[config.mk]
export PLATFORM = asap7
export DESIGN_NAME = ex_alu_md
export DESIGN_NICKNAME = d
export VERILOG_FILES = /design/src/rtl/ex_alu_md.sv
export SDC_FILE = /design/constraint.sdc
export NUM_CORES = 1
export LEC_CHECK = 0
export BUFFER_PORTS_ARGS = -buffer_cell BUFx2_ASAP7_75t_R
export CAP_MARGIN = 10
export CORE_MARGIN = 1
export CORE_UTILIZATION = 40
export CORNER = WC
export DETAILED_ROUTE_END_ITERATION = 8
export PLACE_DENSITY = 0.71
export RECOVER_POWER = 100
export SLEW_MARGIN = 20
export SYNTH_ARGS = -nofsm -noshare
export SYNTH_HDL_FRONTEND = slang
export SYNTH_SLANG_ARGS = --single-unit
[constraint.sdc]
# times in ps, capacitances in fF
create_clock -name clk -period 940 [get_ports clk]
set_input_delay 0 -clock clk [delete_from_list [all_inputs] [get_ports clk]]
set_output_delay 0 -clock clk [all_outputs]
set_load 5 [all_outputs]
[src/rtl/ex_alu_md.sv]
`default_nettype none
// ============================================================================
// Module   : ex_alu_md
// Purpose  : EX-stage ALU with a registered single-cycle path, plus an
//            iterative multiply/divide unit with HI/LO result registers
//            (MIPS mult/multu/div/divu).
// Revision : 1.0 - initial release
// ----------------------------------------------------------------------------
// Parameters
//   WIDTH  operand/result width (power of two, 8..64)
//   SHW    shift-amount width, derived from WIDTH
// Ports
//   clk, rst_n          clock, asynchronous active-low reset
//   a, b, control       ALU operands and 3-bit op code
//   in_valid            operands valid this cycle
//   result, zero        registered ALU result and result==0 flag
//   out_valid           result/zero updated on the previous edge
//   md_start, md_op     start multiply/divide (00 mult, 01 multu,
//                       10 div, 11 divu); operands taken from a/b
//   md_busy, md_done    unit running / one-cycle completion pulse
//   hi, lo              HI/LO result registers
//   md_dbz              last divide had a zero divisor
// Build option
//   ALU_SHIFT_EN        enables SLL/SRL/SRA on codes 011/100/101;
//                       without it those codes yield result=0, zero=1
// ============================================================================
module ex_alu_md #(
  parameter int WIDTH = 32,
  parameter int SHW   = $clog2(WIDTH)
) (
  input  logic             clk,
  input  logic             rst_n,
  input  logic [WIDTH-1:0] a,
  input  logic [WIDTH-1:0] b,
  input  logic [2:0]       control,
  input  logic             in_valid,
  output logic [WIDTH-1:0] result,
  output logic             zero,
  output logic             out_valid,
  input  logic             md_start,
  input  logic [1:0]       md_op,
  output logic             md_busy,
  output logic             md_done,
  output logic [WIDTH-1:0] hi,
  output logic [WIDTH-1:0] lo,
  output logic             md_dbz
);

  // ALU op codes
  localparam logic [2:0] c_alu_and = 3'b000;
  localparam logic [2:0] c_alu_or  = 3'b001;
  localparam logic [2:0] c_alu_add = 3'b010;
  localparam logic [2:0] c_alu_sub = 3'b110;
  localparam logic [2:0] c_alu_slt = 3'b111;
`ifdef ALU_SHIFT_EN
  localparam logic [2:0] c_alu_sll = 3'b011;
  localparam logic [2:0] c_alu_srl = 3'b100;
  localparam logic [2:0] c_alu_sra = 3'b101;
`endif

  // MD state encoding
  localparam logic [1:0] c_st_idle = 2'd0;
  localparam logic [1:0] c_st_run  = 2'd1;
  localparam logic [1:0] c_st_fix  = 2'd2;

  localparam logic [SHW-1:0] c_last_iter = SHW'(WIDTH - 1);

  // --------------------------------------------------------------------------
  // ALU path
  // --------------------------------------------------------------------------
  logic [WIDTH-1:0] w_alu;
`ifdef ALU_SHIFT_EN
  logic [SHW-1:0]   w_shamt;
  assign w_shamt = a[SHW-1:0];
`endif

  always_comb begin
    w_alu = '0;
    case (control)
      c_alu_and: w_alu = a & b;
      c_alu_or:  w_alu = a | b;
      c_alu_add: w_alu = a + b;
      c_alu_sub: w_alu = a - b;
      c_alu_slt: w_alu = {{(WIDTH-1){1'b0}}, ($signed(a) < $signed(b))};
`ifdef ALU_SHIFT_EN
      c_alu_sll: w_alu = b << w_shamt;
      c_alu_srl: w_alu = b >> w_shamt;
      c_alu_sra: w_alu = $signed(b) >>> w_shamt;
`endif
      default:   w_alu = '0;
    endcase
  end

  // Result and zero hold when no new operands arrive; out_valid tracks
  // in_valid one cycle later.
  always_ff @(posedge clk or negedge rst_n) begin
    if (!rst_n) begin
      result    <= '0;
      zero      <= 1'b0;
      out_valid <= 1'b0;
    end else begin
      out_valid <= in_valid;
      if (in_valid) begin
        result <= w_alu;
        zero   <= (w_alu == '0);
      end
    end
  end

  // --------------------------------------------------------------------------
  // Multiply/divide unit
  // --------------------------------------------------------------------------
  logic [1:0]         r_state;
  logic [1:0]         w_next_state;
  logic [SHW-1:0]     r_count;
  logic [1:0]         r_op;
  logic [WIDTH-1:0]   r_m;       // multiplicand or divisor magnitude
  logic [2*WIDTH-1:0] r_p;       // {acc/remainder, multiplier/quotient}
  logic               r_neg_q;   // negate product or quotient in FIX
  logic               r_neg_r;   // negate remainder in FIX
  logic               r_dbz;     // current divide has a zero divisor

  logic               w_accept;
  logic               w_in_run;
  logic               w_in_fix;

  // Start-time operand conditioning (signed ops work on magnitudes)
  logic               w_signed;
  logic               w_a_neg;
  logic               w_b_neg;
  logic [WIDTH-1:0]   w_a_mag;
  logic [WIDTH-1:0]   w_b_mag;
  logic               w_div_zero;

  assign w_signed   = ~md_op[0];
  assign w_a_neg    = w_signed & a[WIDTH-1];
  assign w_b_neg    = w_signed & b[WIDTH-1];
  assign w_a_mag    = w_a_neg ? -a : a;
  assign w_b_mag    = w_b_neg ? -b : b;
  assign w_div_zero = md_op[1] & (b == '0);

  // State register
  always_ff @(posedge clk or negedge rst_n) begin
    if (!rst_n) begin
      r_state <= c_st_idle;
    end else begin
      r_state <= w_next_state;
    end
  end

  // Next-state logic; a zero divisor bypasses the iterations entirely
  always_comb begin
    w_next_state = r_state;
    case (r_state)
      c_st_idle: if (md_start) w_next_state = w_div_zero ? c_st_fix : c_st_run;
      c_st_run:  if (r_count == c_last_iter) w_next_state = c_st_fix;
      c_st_fix:  w_next_state = c_st_idle;
      default:   w_next_state = c_st_idle;
    endcase
  end

  // State decode; md_start outside IDLE (including FIX) is ignored
  always_comb begin
    md_busy  = (r_state != c_st_idle);
    w_accept = (r_state == c_st_idle) & md_start;
    w_in_run = (r_state == c_st_run);
    w_in_fix = (r_state == c_st_fix);
  end

  // Shift-add multiply step: conditionally add the multiplicand into the
  // upper half, then shift the whole product right by one. The carry bit
  // of the add drops into the top of the shifted product.
  logic [WIDTH:0]     w_mul_sum;
  logic [2*WIDTH-1:0] w_mul_next;
  assign w_mul_sum  = {1'b0, r_p[2*WIDTH-1:WIDTH]} + (r_p[0] ? {1'b0, r_m} : '0);
  assign w_mul_next = {w_mul_sum, r_p[WIDTH-1:1]};

  // Restoring divide step: shift the next dividend bit into the partial
  // remainder and trial-subtract. The remainder stays below the divisor,
  // so the shifted value always fits in WIDTH+1 bits and, when restored,
  // in WIDTH bits.
  logic [WIDTH:0]     w_div_trial;
  logic [2*WIDTH-1:0] w_div_next;
  assign w_div_trial = {r_p[2*WIDTH-1:WIDTH], r_p[WIDTH-1]} - {1'b0, r_m};
  assign w_div_next  = w_div_trial[WIDTH] ? {r_p[2*WIDTH-2:0], 1'b0}
                                          : {w_div_trial[WIDTH-1:0], r_p[WIDTH-2:0], 1'b1};

  // Sign correction applied on the FIX edge. The most-negative / -1 case
  // needs no special handling: the magnitude quotient 2^(WIDTH-1) is left
  // un-negated and already reads as the most-negative value.
  logic [2*WIDTH-1:0] w_prod_fix;
  logic [WIDTH-1:0]   w_quo_fix;
  logic [WIDTH-1:0]   w_rem_fix;
  assign w_prod_fix = r_neg_q ? -r_p : r_p;
  assign w_quo_fix  = r_neg_q ? -r_p[WIDTH-1:0] : r_p[WIDTH-1:0];
  assign w_rem_fix  = r_neg_r ? -r_p[2*WIDTH-1:WIDTH] : r_p[2*WIDTH-1:WIDTH];

  always_ff @(posedge clk or negedge rst_n) begin
    if (!rst_n) begin
      r_count <= '0;
      r_op    <= 2'b00;
      r_m     <= '0;
      r_p     <= '0;
      r_neg_q <= 1'b0;
      r_neg_r <= 1'b0;
      r_dbz   <= 1'b0;
      md_done <= 1'b0;
      md_dbz  <= 1'b0;
      hi      <= '0;
      lo      <= '0;
    end else begin
      md_done <= 1'b0;
      if (w_accept) begin
        r_op    <= md_op;
        r_count <= '0;
        r_m     <= w_b_mag;
        // A zero-divisor divide keeps the raw dividend for HI.
        r_p     <= {{WIDTH{1'b0}}, (w_div_zero ? a : w_a_mag)};
        r_neg_q <= w_a_neg ^ w_b_neg;
        r_neg_r <= w_a_neg;
        r_dbz   <= w_div_zero;
        md_dbz  <= 1'b0;
      end else if (w_in_run) begin
        r_p     <= r_op[1] ? w_div_next : w_mul_next;
        r_count <= r_count + 1'b1;
      end else if (w_in_fix) begin
        md_done <= 1'b1;
        md_dbz  <= r_dbz;
        if (r_dbz) begin
          hi <= r_p[WIDTH-1:0];
          lo <= '1;
        end else if (r_op[1]) begin
          hi <= w_rem_fix;
          lo <= w_quo_fix;
        end else begin
          hi <= w_prod_fix[2*WIDTH-1:WIDTH];
          lo <= w_prod_fix[WIDTH-1:0];
        end
      end
    end
  end

endmodule
`default_nettype wire

**Yosys cells after proc, flatten, opt, wreduce, memory -nomap -nowiden**

Index checks and enable logic that the tools add are counted.

- Add/sub/neg operators: 10
- $mul: 0
- Div/mod/pow operators: 0
- Magnitude comparators: 1
- Equal/unequal tests: 10
- Shift operators: 0
- Mux-type cells: 28
- Bitwise operators: 10
- Reductions and logical operators: 10

Operators by type and width:

| kind | count |
|---|---|
| $mux 32 | 10 |
| $mux 64 | 5 |
| $pmux 32 s5 | 1 |
| $neg 32->32 | 4 |
| $logic_not 32->1 | 2 |
| $neg 64->64 | 1 |
| $add 32x32->33 | 1 |
| $sub 33x32->33 | 1 |
| $add 32x32->32 | 1 |
| $and 32x32->32 | 1 |
| $lt 32x32->1 | 1 |
| $or 32x32->32 | 1 |
| $sub 32x32->32 | 1 |
| $mux 5 | 2 |
| $eq 3x3->1 const B | 2 |
| $mux 1 | 6 |
| $mux 2 | 3 |
| $reduce_bool 2->1 | 3 |
| $add 5x1->5 const B | 1 |
| $eq 5x5->1 const B | 1 |
| $and 1x1->1 | 4 |
| $ne 2x2->1 const B | 2 |
| $pmux 2 s2 | 1 |
| $reduce_and 2->1 | 2 |
| other kinds (10) | 12 |

- Bits in registers: 208
- Bits in latches: 0
- Memory bits (writable): 0
- ROM bits: 0
- Input bits: 73
- Output and inout bits: 101
- Word-level logic and storage cells: 84
- Memories: 0

**Longest topological paths before layout**

Gate-level depths: netlist of run 1.

- Word-level depth: 5
- Mapped depth: 20
- Mapped depth without buffers: 19

**Worst setup path after synthesis of run 1**

Ideal clock, no wire load.

- Kind: flip-flop to flip-flop
- Start: register r_p[0]
- End: register r_p[61]
- Setup time: 34.5 ps
- Arrival: 994.0 ps
- Data required time: 905.5 ps
- Slack: -88.6 ps
- Stages on the path, launching flop included: 20
- Buffers on the path: 5
- Period minus slack after synthesis: 1,028.6 ps
- Cells stage by stage: DFFASRHQNx1 -> BUFx2 -> BUFx2 -> BUFx2 -> BUFx2 -> BUFx2 -> OR3x1 -> INVx1 -> FAx1 -> AO21x1 -> AOI221x1 -> OA211x2 -> OA21x2 -> OA211x2 -> OA21x2 -> AOI22x1 -> AOI21x1 -> AO32x1 -> XOR2x2 -> AO211x2

- Cells in the longest elaborated chain, start to end: 5

Ends and longest elaborated chain:

| element | line | RTL |
|---|---|---|
| start, declared | 118 | `logic [2*WIDTH-1:0] r_p;` |
| start signal, assigned | 218 | `r_p <= {{WIDTH{1'b0}}, (w_div_zero ? a : w_a_mag)};` |
| start signal, assigned | 224 | `r_p <= r_op[1] ? w_div_next : w_mul_next;` |
| $mux 32 | 175 | `assign w_mul_sum = {1'b0, r_p[2*WIDTH-1:WIDTH]} + (r_p[0] ? {1'b0, r_m} : '0);` |
| $add 32x32->33 | 175 |  |
| $mux 64 | 224 |  |
| $mux 64 | 223 | `end else if (w_in_run) begin` |
| $mux 64 | 213 | `if (w_accept) begin` |

No other way between the ends. The select of a mux whose other input is x is not followed.
A chain may end at the register's enable or synchronous reset.

**Final worst setup path of run 1**

- Start: register r_p[0]
- End: register r_p[56]

Same word-level chain as after synthesis.

==> results of run 1 <==
==> per-layer routing <==
layer / track usage (%) / routed length (um) / vias up
M1: - / - / 10700
M2: 28.3 / 3650 / 16600
M3: 23.6 / 4990 / 2414
M4: 3.67 / 1550 / 180
M5: 1.89 / 253 / 2
M6: 0 / 0 / 0
M7: 0 / 0 / -
==> cells in the mapped netlist (all sizes together) (14+ instances only) <==
cell type,n
INV,294
AND2,260
MAJ,111
AOI21,57
AO221,40
OAI21,45
AOI22,42
NAND2,135
AND4,51
AND3,116
AO21,249
XNOR2,272
AO22,16
AO222,36
BUF,235
OR4,24
OA21,177
OR5,14
DFFASRHQN,207
OR2,114
NOR2,87
AND5,16
XOR2,59
OR3,79
OA211,78
AO32,38
==> worst reg2reg max path: cells and delay by family (launching register included) <==
| family | cells | stage delay [ps] |
|---|---|---|
| and+or+nand+nor | 3 | 136 |
| DFF | 1 | 148 |
| AOI/OAI and AO/OA | 4 | 167 |
| buffers and inverters | 3 | 282 |
| xor gates and xnor gates | 2 | 99 |
==> layout make-up <==
class,count,area [um2],share of cell area (%)
clock buffer,19,5.16,1.31
clock inverter,9,0.875,0.222
inverter,294,13.0,3.29
multi-input combinational,2199,249,63.2
sequential,207,78.5,19.9
tap,276,8.05,2.04
tie,207,9.05,2.29
timing repair buffer,410,30.7,7.77
==> stage by stage <==
stage               cell area (um2)  std cells  total power, W  hold slack [ps]
global route                    395       3621         0.00232            0.503
finish                          395       3621         0.00225             2.89
floorplan                       367       3142         0.00182            -28.2
global placement                381       3493         0.00204             24.9
detailed placement              382       3495         0.00205             26.2
CTS                             394       3615         0.00223           0.0556
==> state kept, by name, summed over array words and instances (netlist names), 2 cells and up <==
signal	count
r_state	2
r_count	5
lo	32
hi	32
result	32
r_m	32
r_p	64
==> kinds of logic after synthesis <==
logic type / Yosys count
simple gates: 907
compound gates: 844
buf+inv: 529
xor+xnor: 331
flops: 207
fa+ha+maj: 117
other cells: 1
==> power by group <==
| part | switching, W | leakage, nW | total [W] | internal (W) |
|---|---|---|---|---|
| registers | 0.000116 | 522 | 0.000448 | 0.000332 |
| clock network | 0.0000831 | 126 | 0.000177 | 0.0000941 |
| logic | 0.000773 | 3410 | 0.00163 | 0.000848 |
==> cells in the final DEF, fill, tap and decap left out, types with 116 or more instances in the layout <==
cell type / n
XNOR2x2: 246
INVx1: 284
AND2x2: 260
AND3x1: 116
NAND2x1: 135
AO21x1: 249
DFFASRHQNx1: 207
BUFx2: 399
OA21x2: 177
TIEHIx1: 207
==> final timing paths <==
path | startpoint | endpoint | slack, ps | depth (start not counted)
max | r_p[0]$_DFFE_PN0P_ | r_p[56]$_DFFE_PN0P_ | 66 | 12
min | b[3] | r_m[3]$_DFFE_PN0P_ | 3 | 5
max reg2reg | r_p[0]$_DFFE_PN0P_ | r_p[56]$_DFFE_PN0P_ | 66 | 12
min reg2reg | lo[19]$_DFFE_PN0P_ | lo[19]$_DFFE_PN0P_ | 83 | 1
max in group asynchronous | rst_n | lo[12]$_DFFE_PN0P_ | 731 | 5
min in group asynchronous | rst_n | r_p[0]$_DFFE_PN0P_ | 57 | 5
==> out/qor.csv, run 1 <==
metric;value;unit
post-synthesis xor/xnor area fraction;14.9;%
Area contributors post-synth;DFFASRHQNx1 22%, XNOR2x2 11%, AND2x2 6.4%;
synthesized cell area;358;um2
most common flop cell mapped by yosys;DFFASRHQNx1;
share of layout cells above drive strength 1;46.7;%
failing checks;max-slew violations;
area delta synth->final;10.2;%
Util after Layout;44.5;%
slowest stage delay, CP;148;ps
Post-synth ARST share;100;%
adder-cell share of the synthesized area;4.41;%
share of the synthesized area in the top cell type;21.9;%
Syn Inst Count;2936;
setup TNS;0;ps
CP Class;reg -> reg;
remaining antenna violation count;0;
core box area;887;um2
final critical-path required period;874;ps
Antenna Cells;0;
CP required;1020;ps
nets;3414;
final hold violation count;0;
Slowest cell on crit path;DFFASRHQNx1;
pwr/cell area;5700;nW/um2
measured slew at the worst slew-check pin;478;ps
Synth Register Bits;207;
final setup violation count;0;
clock buffer count from CTS;16;
period utilization;93.0;%
die area;1020;um2
I/O pins;174;
hpwl dp;8.18;mm
crit end category;flip-flop;
Critical Path Source Type;flip-flop;
Max-slew headroom;-49.3;%
Total GRT Usage;11.8;%
Final Slew Violations;371;
routability cong.;0.628;
Die X;31.9;um
max-cap violations;0;
synth unique cells;43;
Max H-tree Level;1;
1st-iter DRT viols;781;
clk buf depth;3;
Num Clock Sinks;207;
leakage power;4050;nW
Avg WL per Cell;2.88;um
Port-buffer cells;173;
WP buf/inv;3;
critical path data arrival time;954;ps
first-pass GRT wire length;15.3;mm
final worst slack;66.1;ps
status;finished with violations;
hold buffer count at CTS;92;
via count;29900;
post-synthesis compound-gate area fraction;27.4;%
Fmax;1140;MHz
worst-path maximum fanout;33;
Post-CTS Repair Setup Buffers;0;
routed vias/inst;8.25;
Yosys top cell by area;DFFASRHQNx1;
Max IR drop VDD;2.13;mV
setup slack at placement;33.9;ps
main combinational cell family by area after synthesis;compound AO/OA/AOI/OAI gates;
vias in the first global route;25400;
largest net degree at the start of global routing;70;
wirelength, routed;10.4;mm
Avg Cell Area, Syn;0.122;um2
critical-path cell list;BUFx6f, BUFx6f, BUFx2, NOR2x1, XNOR2x2, NAND2x1, OR5x1, AO21x1, OA211x2, XOR2x2, AO21x1, OAI22x1;
Synth warnings;1;
CTS tree;built;
global route total overflow;0;
sequential share of the synthesized area;21.9;%
Starting Density;40.4;%
clock transition at the registers of the reported paths;24;ps
RSZ-0062 raised after global routing;no;
fillers;4579;
DR DRC count;0;
CTS root buf;BUFx8;
Clk Latency, worst-skew pair;125;ps
die height;31.9;um
area share of and/or/nand/nor cells after synthesis;22.9;%
Hold Crit Class;in -> reg;
critical path's top delay family;buffers and inverters;
clock skew;11.4;ps
Pre-Repair DR Iteration Count;4;
row cnt;110;
Power figures use the tool's default switching activity.
==> inputs of run 2 (changes only) <==
--- a/config.mk
+++ b/config.mk
@@ -7,11 +7,13 @@
 export LEC_CHECK = 0
 export BUFFER_PORTS_ARGS = -buffer_cell BUFx2_ASAP7_75t_R
 export CAP_MARGIN = 10
+export CELL_PAD_IN_SITES_DETAIL_PLACEMENT = 1
+export CELL_PAD_IN_SITES_GLOBAL_PLACEMENT = 1
 export CORE_MARGIN = 1
-export CORE_UTILIZATION = 40
+export CORE_UTILIZATION = 39
 export CORNER = WC
 export DETAILED_ROUTE_END_ITERATION = 8
-export PLACE_DENSITY = 0.71
+export PLACE_DENSITY = 0.81
 export RECOVER_POWER = 100
 export SLEW_MARGIN = 20
 export SYNTH_ARGS = -nofsm -noshare
==> run 2 against run 1 <==
The run still ends with max-slew violations unresolved. Non-clock buffer count down 21. Sequential share of layout area increased by 0.12 points. Critical path depth is 2 higher. Sequential power up 4%. Count of clock-buffer cells in the layout is the same. Cell count decreased by 0.61%. Worst setup slack improved by 12 ps. Via count is 0.98% higher. Clock power shrank 3%. Fmax up 1.4%. First-iteration DRC count down 6.8%. Routed wire length up 7.3%.
==> out/qor.csv, run 2 (synthesized netlist as in run 1, its figures left out) <==
metric;value;unit;change
M2 wire length;3.99;mm;+9.2%
final hold violation count;0;;unchanged
clk buf depth;3;;unchanged
hold buffer count at CTS;89;;-3.3%
Avg WL per Cell;3.11;um;+8.0%
Hold Crit Class;in -> reg;;
Antenna Cells;0;;unchanged
die height;32.3;um;+1.2%
Fmax;1160;MHz;+1.4%
max-cap violations;0;;unchanged
dpl cell area;380;um2;-0.35%
remaining antenna violation count;0;;unchanged
wirelength, routed;11.2;mm;+7.3%
leakage power;4000;nW;-1.4%
total power draw;0.00225;W;about the same
die area;1040;um2;+2.4%
Pre-Repair DR Iteration Count;4;;unchanged
Worst Hold Depth;5;;unchanged
Critical Path Source Type;flip-flop;;
Die X;32.3;um;+1.2%
commonest cells after routing, fill and taps aside;380 x BUFx2, 289 x INVx1, 260 x AND2x2, 249 x AO21x1, 246 x XNOR2x2;;
hpwl dp;8.74;mm;+6.9%
final critical-path required period;862;ps;-11.9 ps
Placed Cells;3480;;-0.43%
r2r endpoint;r_p[44]$_DFFE_PN0P_;;
Total GRT Usage;12.5;%;+0.66 points
most common cell after layout, fill and taps aside;BUFx2;;
status;finished with violations;;
critical path data arrival time;971;ps;+17 ps
RSZ-0062 raised after global routing;no;;
setup TNS;0;ps;unchanged
global route total overflow;0;;unchanged
largest net degree at the start of global routing;83;;+19%
via count;30200;;+0.98%
Max IR drop VDD;1.89;mV;-11%
DR DRC count;0;;unchanged
first-pass GRT wire length;16.2;mm;+6.5%
share of layout cells above drive strength 1;46.2;%;-0.54 points
area delta synth->final;9.53;%;
Finished Cell Area;392;um2;-0.62%
max reg flops;64;;unchanged
CP Class;reg -> reg;;
failing checks;max-slew violations;;
clock transition at the registers of the reported paths;24;ps;about the same
Num Clock Sinks;207;;unchanged
final setup violation count;0;;unchanged
pwr/cell area;5740;nW/um2;+0.62%
Critical R2R Launch;r_m[0]$_DFFE_PN0P_;;
1st-iter DRT viols;728;;-6.8%
Max H-tree Level;1;;unchanged
CP Capture Point;r_p[44]$_DFFE_PN0P_;;
Post-CTS Repair Setup Buffers;0;;unchanged
crit end category;flip-flop;;
final non-filler cell total;3599;;-0.61%
DR WL M3;5.47;mm;+9.8%
CTS tree;built;;
worst-path maximum fanout;17;;-48%
CP required;1049;ps;+29 ps
period utilization;91.7;%;-1.3 points
measured slew at the worst slew-check pin;560;ps;+82.5 ps
core box area;906;um2;+2.2%
nets;3392;;-0.64%
routed vias/inst;8.38;;+1.6%
Clk Latency, worst-skew pair;126;ps;about the same
vias in the first global route;26700;;+5.1%
Worst setup startpoint;r_m[0]$_DFFE_PN0P_;;
Starting Density;39.5;%;-0.86 points
CTS root buf;BUFx8;;
clock buffer count from CTS;15;;-1
R2R cell count;14;;+2
M4 wire len;1.46;mm;-5.7%
row cnt;111;;+0.91%
Final Slew Violations;335;;-9.7%
largest reg by FF count;r_p;;
Port-buffer cells;173;;unchanged
routability cong.;0.628;;about the same
Max-slew headroom;-75.1;%;-26 points
I/O pins;174;;unchanged
clock skew;11.3;ps;-0.170 ps
R2R Setup Slk;78;ps;+12 ps
-- run 2: changes by cell type in the layout (fill, tap and decap cells not counted), sizes merged --
cell and delta:
BUF -21, INV -3
-- run 2: power by group --
part | internal (W) | total [W] | leakage (nW) | switching [W]
registers | 0.000332 | 0.000464 | 522 | 0.000132
logic | 0.000841 | 0.00161 | 3360 | 0.000770
clock network | 0.0000905 | 0.000172 | 118 | 0.0000816
-- run 2: per-layer routing --
metal	vias up	global-route usage (%)	part of all wire (%)
M4	182	3.35	13
M2	17200	29.4	36
M6	0	0	0
M1	10700	-	-
M5	0	1.90	2.5
M7	-	0	0
M3	2106	25.8	49
-- run 2: cell type report --
cell class,count,area [um2]
clock buffers,19,5.03
well taps,278,8.11
repair buffers,389,28.6
flip-flops and latches,207,78.5
tie cells,207,9.05
clock inverters,6,0.598
multi-input cells,2199,249
inverters,294,12.9
fillers,5962,514
-- run 2: through the flow --
step | util (%) | setup WS [ps] | hold slack [ps]
6_report | 43.3 | 78.0 | 6.74
5_1_grt | 43.3 | 59.5 | 2.31
4_1_cts | 43.3 | 88.8 | 0.173
3_5_place_dp | 42.0 | 32.8 | 28.4
3_3_place_gp | 41.9 | 46.2 | 23.8
2_1_floorplan | - | 0.608 | -28.2
-- run 2: worst max-delay path, cell delays in order (launching register included) --
cell and delay (ps):
DFFASRHQNx1 106, INVx1 42, AND2x2 43, FAx1 34, MAJx2 55, MAJx2 50, AO211x2 47, AO211x2 53
AO211x2 46, OA211x2 55, NOR3x1 66, BUFx5 81, AND2x2 40, XNOR2x2 54, AO222x2 63
-- run 2: worst min-delay path by stage --
stage / slack, ps / startpoint / to
after global routing: 2 / b[21] / r_m[21]$_DFFE_PN0P_
after floorplan: -28 / rst_n / hi[0]$_DFFE_PN0P_
after CTS: 0.2 / b[10] / r_m[10]$_DFFE_PN0P_
after detailed placement: 28 / rst_n / r_m[6]$_DFFE_PN0P_
after global placement: 24 / rst_n / r_m[10]$_DFFE_PN0P_
final: 7 / b[9] / r_m[9]$_DFFE_PN0P_
==> inputs of run 3 (changes only) <==
--- a/config.mk
+++ b/config.mk
@@ -10,10 +10,11 @@
 export CELL_PAD_IN_SITES_DETAIL_PLACEMENT = 1
 export CELL_PAD_IN_SITES_GLOBAL_PLACEMENT = 1
 export CORE_MARGIN = 1
-export CORE_UTILIZATION = 39
+export CORE_UTILIZATION = 30
 export CORNER = WC
+export CTS_CLUSTER_SIZE = 28
 export DETAILED_ROUTE_END_ITERATION = 8
-export PLACE_DENSITY = 0.81
+export PLACE_DENSITY = 0.68
 export RECOVER_POWER = 100
 export SLEW_MARGIN = 20
 export SYNTH_ARGS = -nofsm -noshare
==> run 3 against run 2 <==
The flow still finishes with violations (max-slew violations). Sequential power hardly changed. Core utilization fell by 9.9 points. Highest routed layer unchanged. Final area up 0.65%. Total power rose by 0.35%. Clock skew rose by 1.9 ps. Combinational power about the same. Worst setup slack lost 19 ps. Non-clock buffer count rose by 7. Routed wire length is 4.4% higher.
==> out/qor.csv, run 3 (synthesized netlist as in run 1, its figures left out) <==
metric;value;unit;change
Hold Crit Class;in -> reg;;
clock transition at the registers of the reported paths;23;ps;about the same
area delta synth->final;10.3;%;
row cnt;127;;+14%
Clk Latency, worst-skew pair;128;ps;+2 ps
final worst slack;59.2;ps;-18.8 ps
nets;3400;;+0.24%
CP Class;reg -> reg;;
M2 wire length;4.72;mm;+18%
Max H-tree Level;1;;unchanged
hold buffer count at CTS;89;;unchanged
period utilization;93.7;%;+2.0 points
vias in the first global route;26400;;-1.1%
Port-buffer cells;173;;unchanged
1st-iter DRT viols;753;;+3.4%
R2R cell count;14;;unchanged
dpl cell area;382;um2;+0.48%
clk buf depth;3;;unchanged
routability cong.;0.602;;-4.2%
M4 wire len;1.19;mm;-18%
I/O pins;174;;unchanged
clock skew;13.2;ps;+1.94 ps
die height;36.6;um;+13%
die area;1340;um2;+28%
Num Clock Sinks;207;;unchanged
DR DRC count;0;;unchanged
largest reg by FF count;r_p;;
core box area;1180;um2;+31%
Fmax;1140;MHz;-2.1%
Total GRT Usage;10.1;%;-2.3 points
Die X;36.6;um;+13%
routed vias/inst;8.27;;-1.4%
Final Slew Violations;248;;-26%
hpwl dp;9.11;mm;+4.2%
most common cell after layout, fill and taps aside;BUFx2;;
Critical R2R Launch;r_m[0]$_DFFE_PN0P_;;
hold_ws;7.39;ps;+0.654 ps
Starting Density;30.3;%;-9.2 points
critical-path cell list;INVx1, AND2x2, FAx1, MAJx2, MAJx2, AO211x2, AO211x2, AO211x2, OA211x2, NOR3x1, BUFx2, AND2x2, XNOR2x2, AO222x2;;
Critical Path Source Type;flip-flop;;
via count;30100;;-0.099%
worst-path maximum fanout;33;;+16
pwr/cell area;5720;nW/um2;-0.30%
critical path's top delay family;compound AO/OA/AOI/OAI gates;;
Max IR drop VDD;1.67;mV;-11%
Pre-Repair DR Iteration Count;4;;unchanged
Post-CTS Repair Setup Buffers;0;;unchanged
final hold violation count;0;;unchanged
Max-slew headroom;-65.0;%;+10 points
Antenna Cells;0;;unchanged
CP Capture Point;r_p[44]$_DFFE_PN0P_;;
failing checks;max-slew violations;;
status;finished with violations;;
CTS tree;built;;
measured slew at the worst slew-check pin;528;ps;-32.4 ps
first-pass GRT wire length;16.8;mm;+3.7%
WP buf/inv;2;;unchanged
crit end category;flip-flop;;
setup slack at placement;24.5;ps;-8.28 ps
Avg WL per Cell;3.21;um;+3.0%
Slowest cell on crit path;BUFx2;;
largest net degree at the start of global routing;66;;-20%
max reg flops;64;;unchanged
cell mode on critical path;AO211x2;;
share of layout cells above drive strength 1;46.5;%;+0.29 points
final setup violation count;0;;unchanged
global route total overflow;0;;unchanged
leakage power;4030;nW;+0.71%
setup TNS;0;ps;unchanged
Finished Cell Area;395;um2;+0.65%
r2r endpoint;r_p[44]$_DFFE_PN0P_;;
remaining antenna violation count;0;;unchanged
R2R Setup Slk;59;ps;-19 ps
M3 Use GR;20.4;%;-5.4 points
clock buffer count from CTS;16;;+1
M4 global-route usage;2.24;%;-1.1 points
CP required;1048;ps;about the same
Worst setup startpoint;r_m[0]$_DFFE_PN0P_;;
commonest cells after routing, fill and taps aside;385 x BUFx2, 283 x INVx1, 260 x AND2x2, 249 x AO21x1, 246 x XNOR2x2;;
slowest stage delay, CP;116;ps;+11 ps
CTS root buf;BUFx8;;
RSZ-0062 raised after global routing;no;;
GR peak layer;M2;;
Crit path depth;14;;unchanged
critical path data arrival time;989;ps;+18 ps
DR WL M3;5.60;mm;+2.4%
wirelength, routed;11.7;mm;+4.4%
final critical-path required period;881;ps;+18.8 ps
max-cap violations;0;;unchanged
M2 global-route usage;25.3;%;-4.1 points
==> run 3: worst min-delay path: cells and delay by family <==
family | cells | cell delay, ps
buffers and inverters | 2 | 70
XOR/XNOR | 1 | 49
AO/OA/AOI/OAI | 1 | 35
==> run 3: worst min path at each step <==
stage                     slack [ps]  cells after the start                  end   from
after floorplan                  -28                      0    hi[0]$_DFFE_PN0P_  rst_n
after global placement            40                      1   r_m[8]$_DFFE_PN0P_  rst_n
after detailed placement          35                      1  r_p[41]$_DFFE_PN0P_  rst_n
after CTS                        0.2                      5  r_p[13]$_DFFE_PN0P_  a[13]
after global routing               3                      4  r_m[21]$_DFFE_PN0P_  b[21]
final                              7                      4  r_p[30]$_DFFE_PN0P_  a[30]
==> run 3: area by class of cell <==
class,instances,area [um2]
Clock buffer,20,5.50
Clock inverter,5,0.700
Fill cell,6998,788
Inverter,294,13.0
Multi-Input combinational cell,2199,249
Sequential cell,207,78.5
Tap cell,318,9.27
Tie cell,207,9.05
Timing Repair Buffer,396,29.4
==> run 3: per-stage QoR <==
stage | std cells | power (W) | util (%)
after global placement | 3528 | 0.00205 | 32.3
final | 3646 | 0.00226 | 33.4
after detailed placement | 3528 | 0.00206 | 32.3
after floorplan | 3142 | 0.00182 | -
after CTS | 3642 | 0.00226 | 33.4
after global routing | 3646 | 0.00234 | 33.4
==> run 3: metal layers <==
layer,vias up,part of all wire (%)
M4,124,10
M7,-,0
M3,1833,48
M1,10700,-
M5,0,1.5
M2,17500,40
M6,0,0
==> run 3: power breakdown <==
| group | internal, W | total [W] | leakage [nW] | switching (W) |
|---|---|---|---|---|
| Combinational | 0.000839 | 0.00161 | 3380 | 0.000768 |
| Sequential | 0.000332 | 0.000464 | 522 | 0.000132 |
| Clock | 0.0000984 | 0.000184 | 126 | 0.0000854 |
